File: src/rtl/uart_pkg.sv
// Shared types and helpers for the UART transmit arbiter and its siblings.
package uart_pkg;

    localparam int BYTE_W   = 8;
    localparam int HDR_ID_W = 3;

    typedef enum logic [1:0] {
        IDLE = 2'd0,
        HDR  = 2'd1,
        DATA = 2'd2
    } arb_state_t;

    // Channel header: tag nibble, a zero spacer bit, then the 3-bit source id.
    function automatic logic [BYTE_W-1:0] hdr_byte(input logic [3:0]          tag,
                                                   input logic [HDR_ID_W-1:0] id);
        return {tag, 1'b0, id};
    endfunction

endpackage

File: src/rtl/rr_picker.sv
// Combinational round-robin select: first set request at or above ptr, with wrap.
module rr_picker
    import uart_pkg::*;
#(
    parameter int N_REQ = 4,
    parameter int ID_W  = (N_REQ > 1) ? $clog2(N_REQ) : 1
) (
    input  logic [N_REQ-1:0] req,
    input  logic [ID_W-1:0]  ptr,
    output logic [N_REQ-1:0] gnt,
    output logic [ID_W-1:0]  id,
    output logic             any
);

    // Walk the requests starting at ptr; the first hit wins.
    always_comb begin
        logic [ID_W-1:0] sel;
        gnt = '0;
        id  = '0;
        any = 1'b0;
        sel = '0;
        for (int i = 0; i < N_REQ; i++) begin
            sel = ID_W'((int'(ptr) + i) % N_REQ);
            if (!any && req[sel]) begin
                any      = 1'b1;
                gnt[sel] = 1'b1;
                id       = sel;
            end
        end
    end

endmodule

File: src/rtl/uart_tx_arbiter.sv
// Packet-level round-robin arbiter sharing one UART transmit byte port,
// with an optional channel header byte and a mid-packet stall watchdog.
module uart_tx_arbiter
    import uart_pkg::*;
#(
    parameter int          N_REQ   = 4,
    parameter bit          HDR_EN  = 1'b1,
    parameter logic [3:0]  HDR_TAG = 4'hA,
    parameter int          TIMEOUT = 1024
) (
    input  logic                    clk,
    input  logic                    rst,
    input  logic [N_REQ-1:0]        req_valid,
    input  logic [BYTE_W*N_REQ-1:0] req_data,
    input  logic [N_REQ-1:0]        req_last,
    output logic [N_REQ-1:0]        req_ready,
    output logic                    tx_valid,
    output logic [BYTE_W-1:0]       tx_data,
    input  logic                    tx_ready,
    output logic [N_REQ-1:0]        grant,
    output logic                    busy,
    output logic                    abort
);

    localparam int ID_W  = (N_REQ > 1) ? $clog2(N_REQ) : 1;
    localparam int CNT_W = $clog2(TIMEOUT);

    arb_state_t        state, state_nxt;
    logic [N_REQ-1:0]  grant_nxt;
    logic [ID_W-1:0]   id_q, id_nxt;
    logic [ID_W-1:0]   rr_ptr, rr_nxt;
    logic [CNT_W-1:0]  stall_cnt, cnt_nxt;

    logic [N_REQ-1:0]  pick_gnt;
    logic [ID_W-1:0]   pick_id;
    logic              pick_any;

    logic [BYTE_W-1:0] src_byte [N_REQ];
    logic              src_valid;
    logic              src_last;
    logic [ID_W-1:0]   next_id;

    for (genvar g = 0; g < N_REQ; g++) begin : g_unpack
        assign src_byte[g] = req_data[BYTE_W*g +: BYTE_W];
    end

    assign src_valid = req_valid[id_q];
    assign src_last  = req_last[id_q];
    // The owner that just finished (or was aborted) drops to lowest priority.
    assign next_id   = (id_q == ID_W'(N_REQ - 1)) ? '0 : id_q + 1'b1;
    assign busy      = (state != IDLE);

    rr_picker #(
        .N_REQ (N_REQ),
        .ID_W  (ID_W)
    ) u_picker (
        .req (req_valid),
        .ptr (rr_ptr),
        .gnt (pick_gnt),
        .id  (pick_id),
        .any (pick_any)
    );

    // State, ownership, fairness pointer and stall counter registers.
    always_ff @(posedge clk or posedge rst) begin
        if (rst) begin
            state     <= IDLE;
            grant     <= '0;
            id_q      <= '0;
            rr_ptr    <= '0;
            stall_cnt <= '0;
        end else begin
            state     <= state_nxt;
            grant     <= grant_nxt;
            id_q      <= id_nxt;
            rr_ptr    <= rr_nxt;
            stall_cnt <= cnt_nxt;
        end
    end

    // Next-state logic and the combinational byte path to the transmitter.
    always_comb begin
        state_nxt = state;
        grant_nxt = grant;
        id_nxt    = id_q;
        rr_nxt    = rr_ptr;
        cnt_nxt   = '0;
        tx_valid  = 1'b0;
        tx_data   = '0;
        req_ready = '0;
        abort     = 1'b0;
        case (state)
            IDLE: begin
                if (pick_any) begin
                    grant_nxt = pick_gnt;
                    id_nxt    = pick_id;
                    state_nxt = HDR_EN ? HDR : DATA;
                end
            end
            HDR: begin
                tx_valid = 1'b1;
                tx_data  = hdr_byte(HDR_TAG, HDR_ID_W'(id_q));
                if (tx_ready) begin
                    state_nxt = DATA;
                end
            end
            DATA: begin
                tx_valid        = src_valid;
                tx_data         = src_byte[id_q];
                req_ready[id_q] = tx_ready;
                if (src_valid && tx_ready && src_last) begin
                    // Normal completion wins over a coincident watchdog expiry.
                    state_nxt = IDLE;
                    grant_nxt = '0;
                    rr_nxt    = next_id;
                end else if (!src_valid) begin
                    if (stall_cnt == CNT_W'(TIMEOUT - 1)) begin
                        abort     = 1'b1;
                        state_nxt = IDLE;
                        grant_nxt = '0;
                        rr_nxt    = next_id;
                    end else begin
                        cnt_nxt = stall_cnt + 1'b1;
                    end
                end
                // Source valid but transmitter busy: counter stays cleared.
            end
            default: begin
                state_nxt = IDLE;
                grant_nxt = '0;
            end
        endcase
    end

endmodule

File: config.mk
export PLATFORM = ihp-sg13g2
export DESIGN_NAME = uart_tx_arbiter
export DESIGN_NICKNAME = d
export VERILOG_FILES = /design/src/rtl/uart_pkg.sv /design/src/rtl/rr_picker.sv /design/src/rtl/uart_tx_arbiter.sv
export SDC_FILE = /design/constraint.sdc
export NUM_CORES = 1
export LEC_CHECK = 0
export ABC_AREA = 1
export CORE_MARGIN = 20
export CORE_UTILIZATION = 25
export DETAILED_ROUTE_END_ITERATION = 6
export DONT_BUFFER_PORTS = 1
export SLEW_MARGIN = 5
export SYNTH_ARGS = -nofsm -noshare
export SYNTH_HDL_FRONTEND = slang
export SYNTH_SLANG_ARGS = --single-unit
File: constraint.sdc
create_clock -name clk -period 1.4 [get_ports clk]
set_input_delay 0.14 -clock clk [delete_from_list [all_inputs] [get_ports clk]]
set_output_delay 0.14 -clock clk [all_outputs]
set_load 0.03 [all_outputs]
==> results.sh, run 1 <==
export IMPL_run_status="completed"
export IMPL_finalWorstPathRequiredPeriod_ps=1300
export IMPL_fillCellCount=705
export IMPL_max_cap_viol_count=0
export IMPL_cell_area_after_placement_um2=2680
export IMPL_path_class="reg -> out"
export IMPL_switching_power_uw=1100
export IMPL_synth_main_ff_cell="sg13g2_dfrbpq_1"
export IMPL_grt_overflow_total=0
export IMPL_timing_critical_path_from_type="flip-flop"
export IMPL_synth_top_cell_by_area="sg13g2_dfrbpq_1"
export IMPL_final_wl_um=6270
export IMPL_post_synth_num_cell_types=23
export IMPL_cts_max_level=2
export IMPL_final_max_slew_viol_count=0
export IMPL_cell_family_contributing_the_most_delay_on_the_critical_path="simple AND/OR/NAND/NOR gates"
export IMPL_port_buffers=0
export IMPL_route_detailed_vias_per_inst=6.33
export IMPL_power_clock_fraction_pct=9.9
export IMPL_hold_class="in -> reg"
export IMPL_wl_metal4_um=212
export IMPL_clock_tree_from_tritoncts="done"
export IMPL_power_internal_uw=1480
export IMPL_first_global_vias=1437
export IMPL_die_ar_um2=20200
export IMPL_io_pins=62
export IMPL_route_detailed_wl_per_inst_um=26.1
export IMPL_worst_pin_slew_ps=389
export IMPL_finish_net_count=285
export IMPL_worstSkewPairLatency_ps=190
export IMPL_first_iter_violations=52
export IMPL_grt_max_degree=9
export IMPL_vias=1519
export IMPL_initial_core_util_pct=26.0
export IMPL_finalHoldViolations=0
export IMPL_post_place_cells=227
export IMPL_cts_hold_fix_buffers=0
export IMPL_final_antenna_net_count=0
export IMPL_final_layout_size_suffix_gt1_share_pct=10.0
export IMPL_std_cell_rows=26
export IMPL_remaining_drc_errors=0
export IMPL_final_setup_worst_slack_ps=95.4
export IMPL_syn2layout_area_growth_pct=9.70
export IMPL_cts_root_buffer_cell="sg13g2_buf_4"
export IMPL_seq_area_frac_synth_pct=37.7
export IMPL_fanout_violations=0
export IMPL_postSynthCellCount=216
export IMPL_detailedPlace_worstSlack_ps=62.5
export IMPL_avgSynthCellArea_um2=12.0
export IMPL_skew_ps=3.66
export IMPL_worst_setup_hold_path_clk_slew_ps=40
export IMPL_globalRouteTotalUtil_pct=4.24
export IMPL_crit_path_end_kind="output pin"
export IMPL_antenna_found_initial=0
export IMPL_power_density_nw_per_um2=907
export IMPL_cts_sinks=20
export IMPL_min_period_over_period_pct=93.2
export IMPL_worst_ep_required_time_ps=1260
export IMPL_critical_path_cell_chain="nand2_2, nor3_2, nand4_1, nor3_2, nand3_1, nor2_2, buf_4"
export IMPL_yosysMostFrequentCell="sg13g2_nand2_1"
export IMPL_cp_buffers_inverters=1
export IMPL_share_comb_of_total_power_pct=48.1
export IMPL_wl_metal2_um=3680
export IMPL_clock_fmax_ghz=0.767
export IMPL_numCtsBuffers=5
export IMPL_grt_first_pass_wirelength_um=9390
export IMPL_synth_warnings=1
export IMPL_critPathMaxFanout=3
export IMPL_synth_seq_cells=20
export IMPL_layout_cell_area_non_filler_um2=2850
export IMPL_diodes=0
export IMPL_worst_slew_margin_rel_pct=84.5
export IMPL_core_region_area_um2=10000
export IMPL_synth_nets=259
export IMPL_sw_share_pct=42.6
export IMPL_die_width_um=142
export IMPL_finalSetupViolations=0
export IMPL_netlist_area_um2=2600
export IMPL_post_synth_most_frequent_cells="41 x sg13g2_nand2_1, 30 x sg13g2_nor2_1, 29 x sg13g2_inv_1, 20 x sg13g2_dfrbpq_1, 18 x sg13g2_a22oi_1"
export IMPL_cell_with_the_most_instances_on_the_worst_path="sg13g2_nor3_2"
export IMPL_dp_hpwl_um=5280
export IMPL_critical_path_arrival_ps=1160
export IMPL_critical_path_max_stage_delay_ps=200
export IMPL_p_seq_share_pct=42.1
export IMPL_die_h_um=142
export IMPL_whs_ps=37.9
export IMPL_ctsLongestPathBuffers=2
export IMPL_synth_largest_type_area_fraction_pct=37.7
export IMPL_critical_path_slowest_cell="sg13g2_dfrbpq_2"
export IMPL_vdd_ir_drop_max_uv=4980
export IMPL_route_metal3_wl_um=2370
export IMPL_synth_area_leaders="sg13g2_dfrbpq_1 38%, sg13g2_nand2_1 11%, sg13g2_nor2_1 8.4%"
export IMPL_detailedRoute_firstPassIterationCount=4
export IMPL_rsz0062_at_grt="yes"
export IMPL_routabilityCongestion=0.478
export IMPL_p_leak_uw=0.451
export IMPL_floorplan_tapcells=0
export IMPL_layout_cells_non_filler=240
-- logic make-up (layout without fill, tap and decap cells) --
group,after synthesis,in the layout,synth area share [%]
simple gates,114,114,36.0
compound gates,46,46,17.9
buf+inv,35,59,7.82
flops,20,20,37.7
xor+xnor,1,1,0.558
-- per-stage QoR --
stage	util (%)	power, µW	TNS, ps
2_1_floorplan	-	1990	0
3_3_place_gp	26.8	2250	0
3_5_place_dp	26.8	2270	0
4_1_cts	27.5	2530	0
5_1_grt	28.5	2790	-70.7
6_report	28.5	2590	0
-- layout make-up --
| class | instances | area (µm²) | area share, % |
|---|---|---|---|
| repair buffers | 24 | 183 | 6.42 |
| inverters | 30 | 167 | 5.85 |
| multi-input cells | 161 | 1440 | 50.6 |
| flip-flops and latches | 20 | 987 | 34.6 |
| clock buffers | 5 | 72.6 | 2.54 |
-- path summary, 6_finish.rpt --
kind / start / endpoint / slack [ps] / cells after the start
worst max-delay path: stall_cnt[1] / abort / 100 / 7
worst min-delay path: tx_ready / state[0] / 40 / 1
worst max register to register: rr_ptr[0] / grant[2] / 110 / 9
worst min register to register: stall_cnt[8] / stall_cnt[8] / 310 / 2
max in group asynchronous: rst / state[0] / 940 / 2
min in group asynchronous: rst / grant[3] / 200 / 1
-- power by group through the flow --
stage / Combinational, µW / Sequential, µW / Clock [µW]
2_1_floorplan: 945 / 1050 / 0
3_3_place_gp: 1170 / 1090 / 0
3_5_place_dp: 1190 / 1090 / 0
4_1_cts: 1190 / 1080 / 262
5_1_grt: 1400 / 1100 / 281
6_report: 1240 / 1090 / 255
-- what timing repair did --
action	in CTS	in global routing
setup endpoints to repair	0	14
setup buffers	0	8
resized for setup	0	12
-- placed cells by master (no fill, tap or decap), types with 2 or more instances in the layout --
cell type / Yosys / final
sg13g2_a21o_1: 3 / 3
sg13g2_a21oi_1: 11 / 11
sg13g2_a22oi_1: 18 / 18
sg13g2_buf_1: 4 / 22
sg13g2_buf_4: 0 / 6
sg13g2_dfrbpq_1: 20 / 16
sg13g2_dfrbpq_2: 0 / 4
sg13g2_inv_1: 29 / 28
sg13g2_inv_2: 1 / 2
sg13g2_nand2_1: 41 / 38
sg13g2_nand2_2: 1 / 4
sg13g2_nand2b_1: 4 / 4
sg13g2_nand3_1: 12 / 12
sg13g2_nand4_1: 2 / 2
sg13g2_nor2_1: 30 / 28
sg13g2_nor2_2: 1 / 3
sg13g2_nor2b_1: 7 / 7
sg13g2_nor3_1: 11 / 10
sg13g2_nor3_2: 3 / 4
sg13g2_o21ai_1: 13 / 13
-- per-layer routing --
| metal | up-vias | part of all wire (%) | track usage, % |
|---|---|---|---|
| Metal1 | 791 | - | - |
| Metal2 | 696 | 59 | 11.4 |
| Metal3 | 32 | 38 | 6.13 |
| Metal4 | 0 | 3.4 | 0.141 |
| Metal5 | - | 0 | 0 |
-- sequential cells by signal, summed over array words and instances, names as in the netlist --
signal and flops:
stall_cnt 10, rr_ptr 2, grant 4, id_q 2, state 2
-- worst reg2reg max path: cells and delay by family (launching register included) --
| kind | cells | stage delay [ps] |
|---|---|---|
| DFF | 1 | 230 |
| AOI/OAI and AO/OA | 2 | 190 |
| and+or+nand+nor | 6 | 600 |
| buffers and inverters | 1 | 140 |
Power figures use the tool's default switching activity.
==> inputs of run 2 (changes only) <==
==> constraint.sdc (replaced) <==
create_clock -name clk -period 1.3 [get_ports clk]
set_input_delay 0.13 -clock clk [delete_from_list [all_inputs] [get_ports clk]]
set_output_delay 0.13 -clock clk [all_outputs]
set_load 0.03 [all_outputs]
==> run 2 against run 1 <==
- core utilization is 1.0 points higher
- critical endpoint unchanged
- die area unchanged
- register-to-register slack worse by 60 ps
==> results.sh, run 2 (synthesis results as in run 1) <==
export IMPL_startpoint="stall_cnt[1]"
export IMPL_cell_family_contributing_the_most_delay_on_the_critical_path="simple AND/OR/NAND/NOR gates"
export IMPL_largest_registers_in_the_final_layout="stall_cnt: 10 flops, grant: 4 flops"
export IMPL_post_place_cells=233
export IMPL_antenna_found_initial=0
export IMPL_globalRouteTotalUtil_pct=4.25
export IMPL_largest_register="stall_cnt"
export IMPL_vdd_ir_drop_max_uv=6960
export IMPL_worst_r2r_endpoint="grant[0]"
export IMPL_critPathMaxFanout=2
export IMPL_first_iter_violations=66
export IMPL_crit_end="abort"
export IMPL_critical_path_arrival_ps=1130
export IMPL_wl_metal4_um=169
export IMPL_die_ar_um2=20200
export IMPL_syn2layout_area_growth_pct=13.5
export IMPL_crit_path_end_kind="output pin"
export IMPL_run_status="completed"
export IMPL_worst_ep_required_time_ps=1170
export IMPL_worst_slew_margin_rel_pct=84.8
export IMPL_numCtsBuffers=5
export IMPL_min_period_over_period_pct=96.7
export IMPL_io_pins=62
export IMPL_clock_tree_from_tritoncts="done"
export IMPL_route_metal3_wl_um=2290
export IMPL_finalWorstPathRequiredPeriod_ps=1260
export IMPL_hold_class="in -> reg"
export IMPL_finalHoldViolations=0
export IMPL_final_max_slew_viol_count=0
export IMPL_reg2reg_slack_ps=50
export IMPL_worstSkewPairLatency_ps=190
export IMPL_diodes=0
export IMPL_worst_pin_slew_ps=382
export IMPL_die_h_um=142
export IMPL_final_antenna_net_count=0
export IMPL_wl_metal2_um=3890
export IMPL_cp_buffers_inverters=1
export IMPL_grt_first_pass_wirelength_um=9420
export IMPL_highest_routing_layer_actually_used="Metal4"
export IMPL_clock_fmax_ghz=0.795
export IMPL_p_leak_uw=0.444
export IMPL_remaining_drc_errors=0
export IMPL_fillCellCount=714
export IMPL_cp_num_cells=7
export IMPL_path_class="reg -> out"
export IMPL_rsz0062_at_grt="yes"
export IMPL_cts_root_buffer_cell="sg13g2_buf_4"
export IMPL_ctsLongestPathBuffers=2
export IMPL_reg2reg_depth=10
export IMPL_max_cap_viol_count=0
export IMPL_detailedRoute_firstPassIterationCount=4
export IMPL_dp_hpwl_um=5280
export IMPL_route_detailed_vias_per_inst=6.19
export IMPL_port_buffers=0
export IMPL_timing_critical_path_from_type="flip-flop"
export IMPL_std_cell_rows=26
export IMPL_first_global_vias=1426
export IMPL_layout_commonest_cell="sg13g2_nand2_1"
export IMPL_die_width_um=142
export IMPL_vias=1523
export IMPL_finish_net_count=291
export IMPL_worst_setup_hold_path_clk_slew_ps=40
export IMPL_grt_max_degree=9
export IMPL_layout_cells_most_common_list="37 x sg13g2_nand2_1, 28 x sg13g2_nor2_1, 25 x sg13g2_inv_1, 25 x sg13g2_buf_1, 18 x sg13g2_a22oi_1"
export IMPL_worst_r2r_startpoint="stall_cnt[1]"
export IMPL_cts_sinks=20
export IMPL_cts_max_level=2
export IMPL_final_wl_um=6350
export IMPL_initial_core_util_pct=26.0
export IMPL_core_region_area_um2=10000
export IMPL_critical_path_slowest_cell="sg13g2_dfrbpq_1"
export IMPL_critical_path_cell_chain="nand2_2, nor3_2, nand4_1, nor3_2, nand3_1, nor2_1, buf_4"
export IMPL_final_layout_size_suffix_gt1_share_pct=14.6
export IMPL_whs_ps=24.3
export IMPL_grt_overflow_total=0
export IMPL_power_density_nw_per_um2=975
export IMPL_finish_utilization_pct=29.5
export IMPL_route_detailed_wl_per_inst_um=25.8
export IMPL_finalSetupViolations=0
export IMPL_layout_cells_non_filler=246
export IMPL_floorplan_tapcells=0
export IMPL_cell_with_the_most_instances_on_the_worst_path="sg13g2_nor3_2"
export IMPL_largest_register_ffs=10
export IMPL_fanout_violations=0
export IMPL_skew_ps=3.51
export IMPL_routabilityCongestion=0.477
export IMPL_critical_path_max_stage_delay_ps=200
## run 2: cell types whose count changed in the layout (fill, tap and decap cells not counted), sizes merged
cell  previous run  this run
buf             29        35
## run 2: routing by layer
layer | vias to the layer above | global-route usage, %
Metal1 | 797 | -
Metal2 | 686 | 11.8
Metal3 | 40 | 5.92
Metal4 | 0 | 0
Metal5 | - | 0
## run 2: how the worst min path moves through the flow
stage	start	end	depth (start not counted)
finish	tx_ready	state[0]	1
global route	tx_ready	state[0]	1
CTS	tx_ready	state[0]	1
detailed placement	tx_ready	state[0]	1
global placement	tx_ready	state[0]	1
floorplan	tx_ready	state[0]	1
## run 2: final cells by class
cell class | count | area (µm²) | share of cell area, %
clock buffer | 5 | 72.6 | 2.46
inverter | 30 | 176 | 5.96
multi-input combinational | 161 | 1470 | 49.8
sequential | 20 | 987 | 33.4
timing repair buffer | 30 | 247 | 8.36
## run 2: per-stage QoR
step | power (µW) | area (µm²) | TNS [ps] | setup slack, ps
2_1_floorplan | 2140 | 2600 | 0 | 94.9
3_3_place_gp | 2480 | 2750 | 0 | 69.8
3_5_place_dp | 2500 | 2750 | 0 | 19.1
4_1_cts | 2780 | 2830 | 0 | 33.1
5_1_grt | 3100 | 2950 | -452 | -89.2
6_report | 2880 | 2950 | 0 | 42.5
## run 2: timing repair
action	in CTS	in global routing
pin swaps	1	4
setup buffers	1	7
endpoints found under the setup margin	2	17
resized for setup	1	22
hold buffers	0	0
gates cloned	0	0
## run 2: worst register-to-register path, delay by kind of cell (launching register included)
family	cells	stage delay (ps)
flip-flops	1	200
AND/OR/NAND/NOR	9	820
buffers and inverters	1	110
## run 2: power by group
part	switching (µW)	internal [µW]	total (µW)
Combinational	959	477	1440
Clock	131	141	272
Sequential	128	1040	1170
Total	1220	1660	2880
==> inputs of run 3 (changes only) <==
--- a/config.mk
+++ b/config.mk
@@ -7,9 +7,10 @@
 export LEC_CHECK = 0
 export ABC_AREA = 1
 export CORE_MARGIN = 20
-export CORE_UTILIZATION = 25
+export CORE_UTILIZATION = 45
 export DETAILED_ROUTE_END_ITERATION = 6
 export DONT_BUFFER_PORTS = 1
+export SETUP_SLACK_MARGIN = 0.5
 export SLEW_MARGIN = 5
 export SYNTH_ARGS = -nofsm -noshare
 export SYNTH_HDL_FRONTEND = slang
==> run 3 against run 2 <==
- the flow now finishes with violations (negative setup slack)
- clock power up 4%
- die area down 33%
- global-route usage up 2.5 points
- sequential cell count unchanged
- core utilization up 34 points
- clock-buffer cell count up 1
- total power up 19%
- wire length up 10%
==> results.sh, run 3 (synthesis results as in run 1) <==
export IMPL_path_class="reg -> out"
export IMPL_largest_register_ffs=10
export IMPL_critical_path_slowest_cell="sg13g2_dfrbpq_2"
export IMPL_ctsLongestPathBuffers=2
export IMPL_hold_class="in -> reg"
export IMPL_cell_family_contributing_the_most_delay_on_the_critical_path="simple AND/OR/NAND/NOR gates"
export IMPL_timing_critical_path_from_type="flip-flop"
export IMPL_min_period_over_period_pct=102
export IMPL_grt_max_degree=9
export IMPL_finish_utilization_pct=63.2
export IMPL_worst_hold_path_num_cells=1
export IMPL_critical_path_arrival_ps=1190
export IMPL_finalSetupViolations=1
export IMPL_p_leak_uw=0.147
export IMPL_final_antenna_net_count=0
export IMPL_vias=1670
export IMPL_max_cap_viol_count=0
export IMPL_whs_ps=21.4
export IMPL_remaining_drc_errors=0
export IMPL_antenna_found_initial=0
export IMPL_worst_ep_required_time_ps=1170
export IMPL_critPathMaxFanout=2
export IMPL_rsz0062_at_grt="yes"
export IMPL_die_h_um=116
export IMPL_route_detailed_vias_per_inst=6.25
export IMPL_holdPathEnd="state[0]"
export IMPL_cts_root_buffer_cell="sg13g2_buf_4"
export IMPL_final_max_slew_viol_count=0
export IMPL_reg2reg_depth=10
export IMPL_floorplan_tapcells=0
export IMPL_layout_cells_most_common_list="35 x sg13g2_buf_1, 31 x sg13g2_nand2_1, 19 x sg13g2_nor2_1, 18 x sg13g2_inv_1, 18 x sg13g2_a22oi_1"
export IMPL_route_metal3_wl_um=3070
export IMPL_die_width_um=116
export IMPL_grt_first_pass_wirelength_um=10300
export IMPL_clock_tree_from_tritoncts="done"
export IMPL_clock_fmax_ghz=0.756
export IMPL_layout_commonest_cell="sg13g2_buf_1"
export IMPL_cp_buffers_inverters=2
export IMPL_worst_setup_hold_path_clk_slew_ps=40
export IMPL_initial_core_util_pct=47.7
export IMPL_worst_r2r_endpoint="grant[1]"
export IMPL_worstSkewPairLatency_ps=190
export IMPL_cell_with_the_most_instances_on_the_worst_path="sg13g2_nor3_2"
export IMPL_ff_latch_area_um2=991
export IMPL_wl_metal2_um=3710
export IMPL_finish_net_count=311
export IMPL_grt_overflow_total=0
export IMPL_failing_checks="negative setup slack"
export IMPL_multi_input_comb_area_um2=1610
export IMPL_finalHoldViolations=0
export IMPL_power_density_nw_per_um2=996
export IMPL_io_pins=62
export IMPL_worst_pin_slew_ps=397
export IMPL_vdd_ir_drop_max_uv=11600
export IMPL_first_global_vias=1639
export IMPL_cts_sinks=20
export IMPL_highest_routing_layer_actually_used="Metal4"
export IMPL_port_buffers=0
export IMPL_final_setup_worst_slack_ps=-22.4
export IMPL_numCtsBuffers=5
export IMPL_final_layout_size_suffix_gt1_share_pct=31.5
export IMPL_startpoint="stall_cnt[0]"
export IMPL_worstHoldStart="tx_ready"
export IMPL_cts_max_level=2
export IMPL_finalWorstPathRequiredPeriod_ps=1320
export IMPL_largest_register="stall_cnt"
export IMPL_routabilityCongestion=0.609
export IMPL_final_wl_um=7010
export IMPL_wl_metal4_um=221
export IMPL_diodes=0
export IMPL_critical_path_max_stage_delay_ps=190
export IMPL_dp_hpwl_um=5060
export IMPL_fanout_violations=0
export IMPL_run_status="complete, but fails checks"
export IMPL_syn2layout_area_growth_pct=32.3
export IMPL_globalRouteTotalUtil_pct=6.77
export IMPL_fillCellCount=291
export IMPL_skew_ps=4.51
export IMPL_critical_path_cell_chain="nand2_2, nor3_2, nand4_1, nor3_2, nand3_1, buf_2, nor2_2, buf_8"
export IMPL_largest_registers_in_the_final_layout="stall_cnt: 10 flops, grant: 4 flops"
export IMPL_core_region_area_um2=5450
export IMPL_first_iter_violations=123
export IMPL_crit_path_end_kind="output pin"
export IMPL_worst_r2r_startpoint="stall_cnt[0]"
export IMPL_std_cell_rows=19
export IMPL_worst_slew_margin_rel_pct=84.2
export IMPL_reg2reg_slack_ps=30
export IMPL_detailedRoute_firstPassIterationCount=4
export IMPL_die_ar_um2=13500
export IMPL_route_detailed_wl_per_inst_um=26.2
==> run 3: worst max path at each step <==
stage               endpoint  slack (ps)  cells past startpoint
finish                 abort         -20                      8
CTS                    abort         -30                      8
floorplan           grant[2]         100                      9
global placement    grant[2]          50                     11
global route           abort        -140                      8
detailed placement  grant[1]          40                     13
==> run 3: area by class of cell <==
class	instances	area share, %
multi-input combinational	161	46.7
sequential	20	28.8
timing repair buffer	50	16.0
inverter	30	6.12
clock buffer	6	2.32
==> run 3: routing by layer <==
| layer | up-vias | track usage [%] |
|---|---|---|
| Metal3 | 50 | 11.0 |
| Metal1 | 844 | - |
| Metal4 | 0 | 0 |
| Metal2 | 776 | 16.8 |
| Metal5 | - | 0 |
==> run 3: what timing repair did <==
item,CTS,global route
hold buffers,0,0
setup buffers,28,6
pin swaps,28,22
setup endpoints to repair,34,34
gates resized for setup,40,13
==> run 3: worst register-to-register path: cells and delay by family (launching register included) <==
family        cells  stage delay (ps)
simple gates      9              890
flops             1              190
buf+inv           1              100
==> run 3: power by group <==
| group | switching (µW) | internal (µW) |
|---|---|---|
| Combinational | 1160 | 793 |
| Clock | 134 | 150 |
| Sequential | 139 | 1050 |
| Total | 1440 | 1990 |
==> run 3: metrics by stage <==
stage | area (µm²) | power (µW) | std cells | TNS (ps) | worst slack, ps
2_1_floorplan | 2770 | 2300 | 216 | 0 | 102
3_3_place_gp | 2830 | 2510 | 227 | 0 | 48.1
3_5_place_dp | 2830 | 2560 | 227 | 0 | 38.8
4_1_cts | 3290 | 3200 | 261 | -31.0 | -31.0
5_1_grt | 3440 | 3600 | 267 | -817 | -138
6_report | 3440 | 3430 | 267 | -22.4 | -22.4
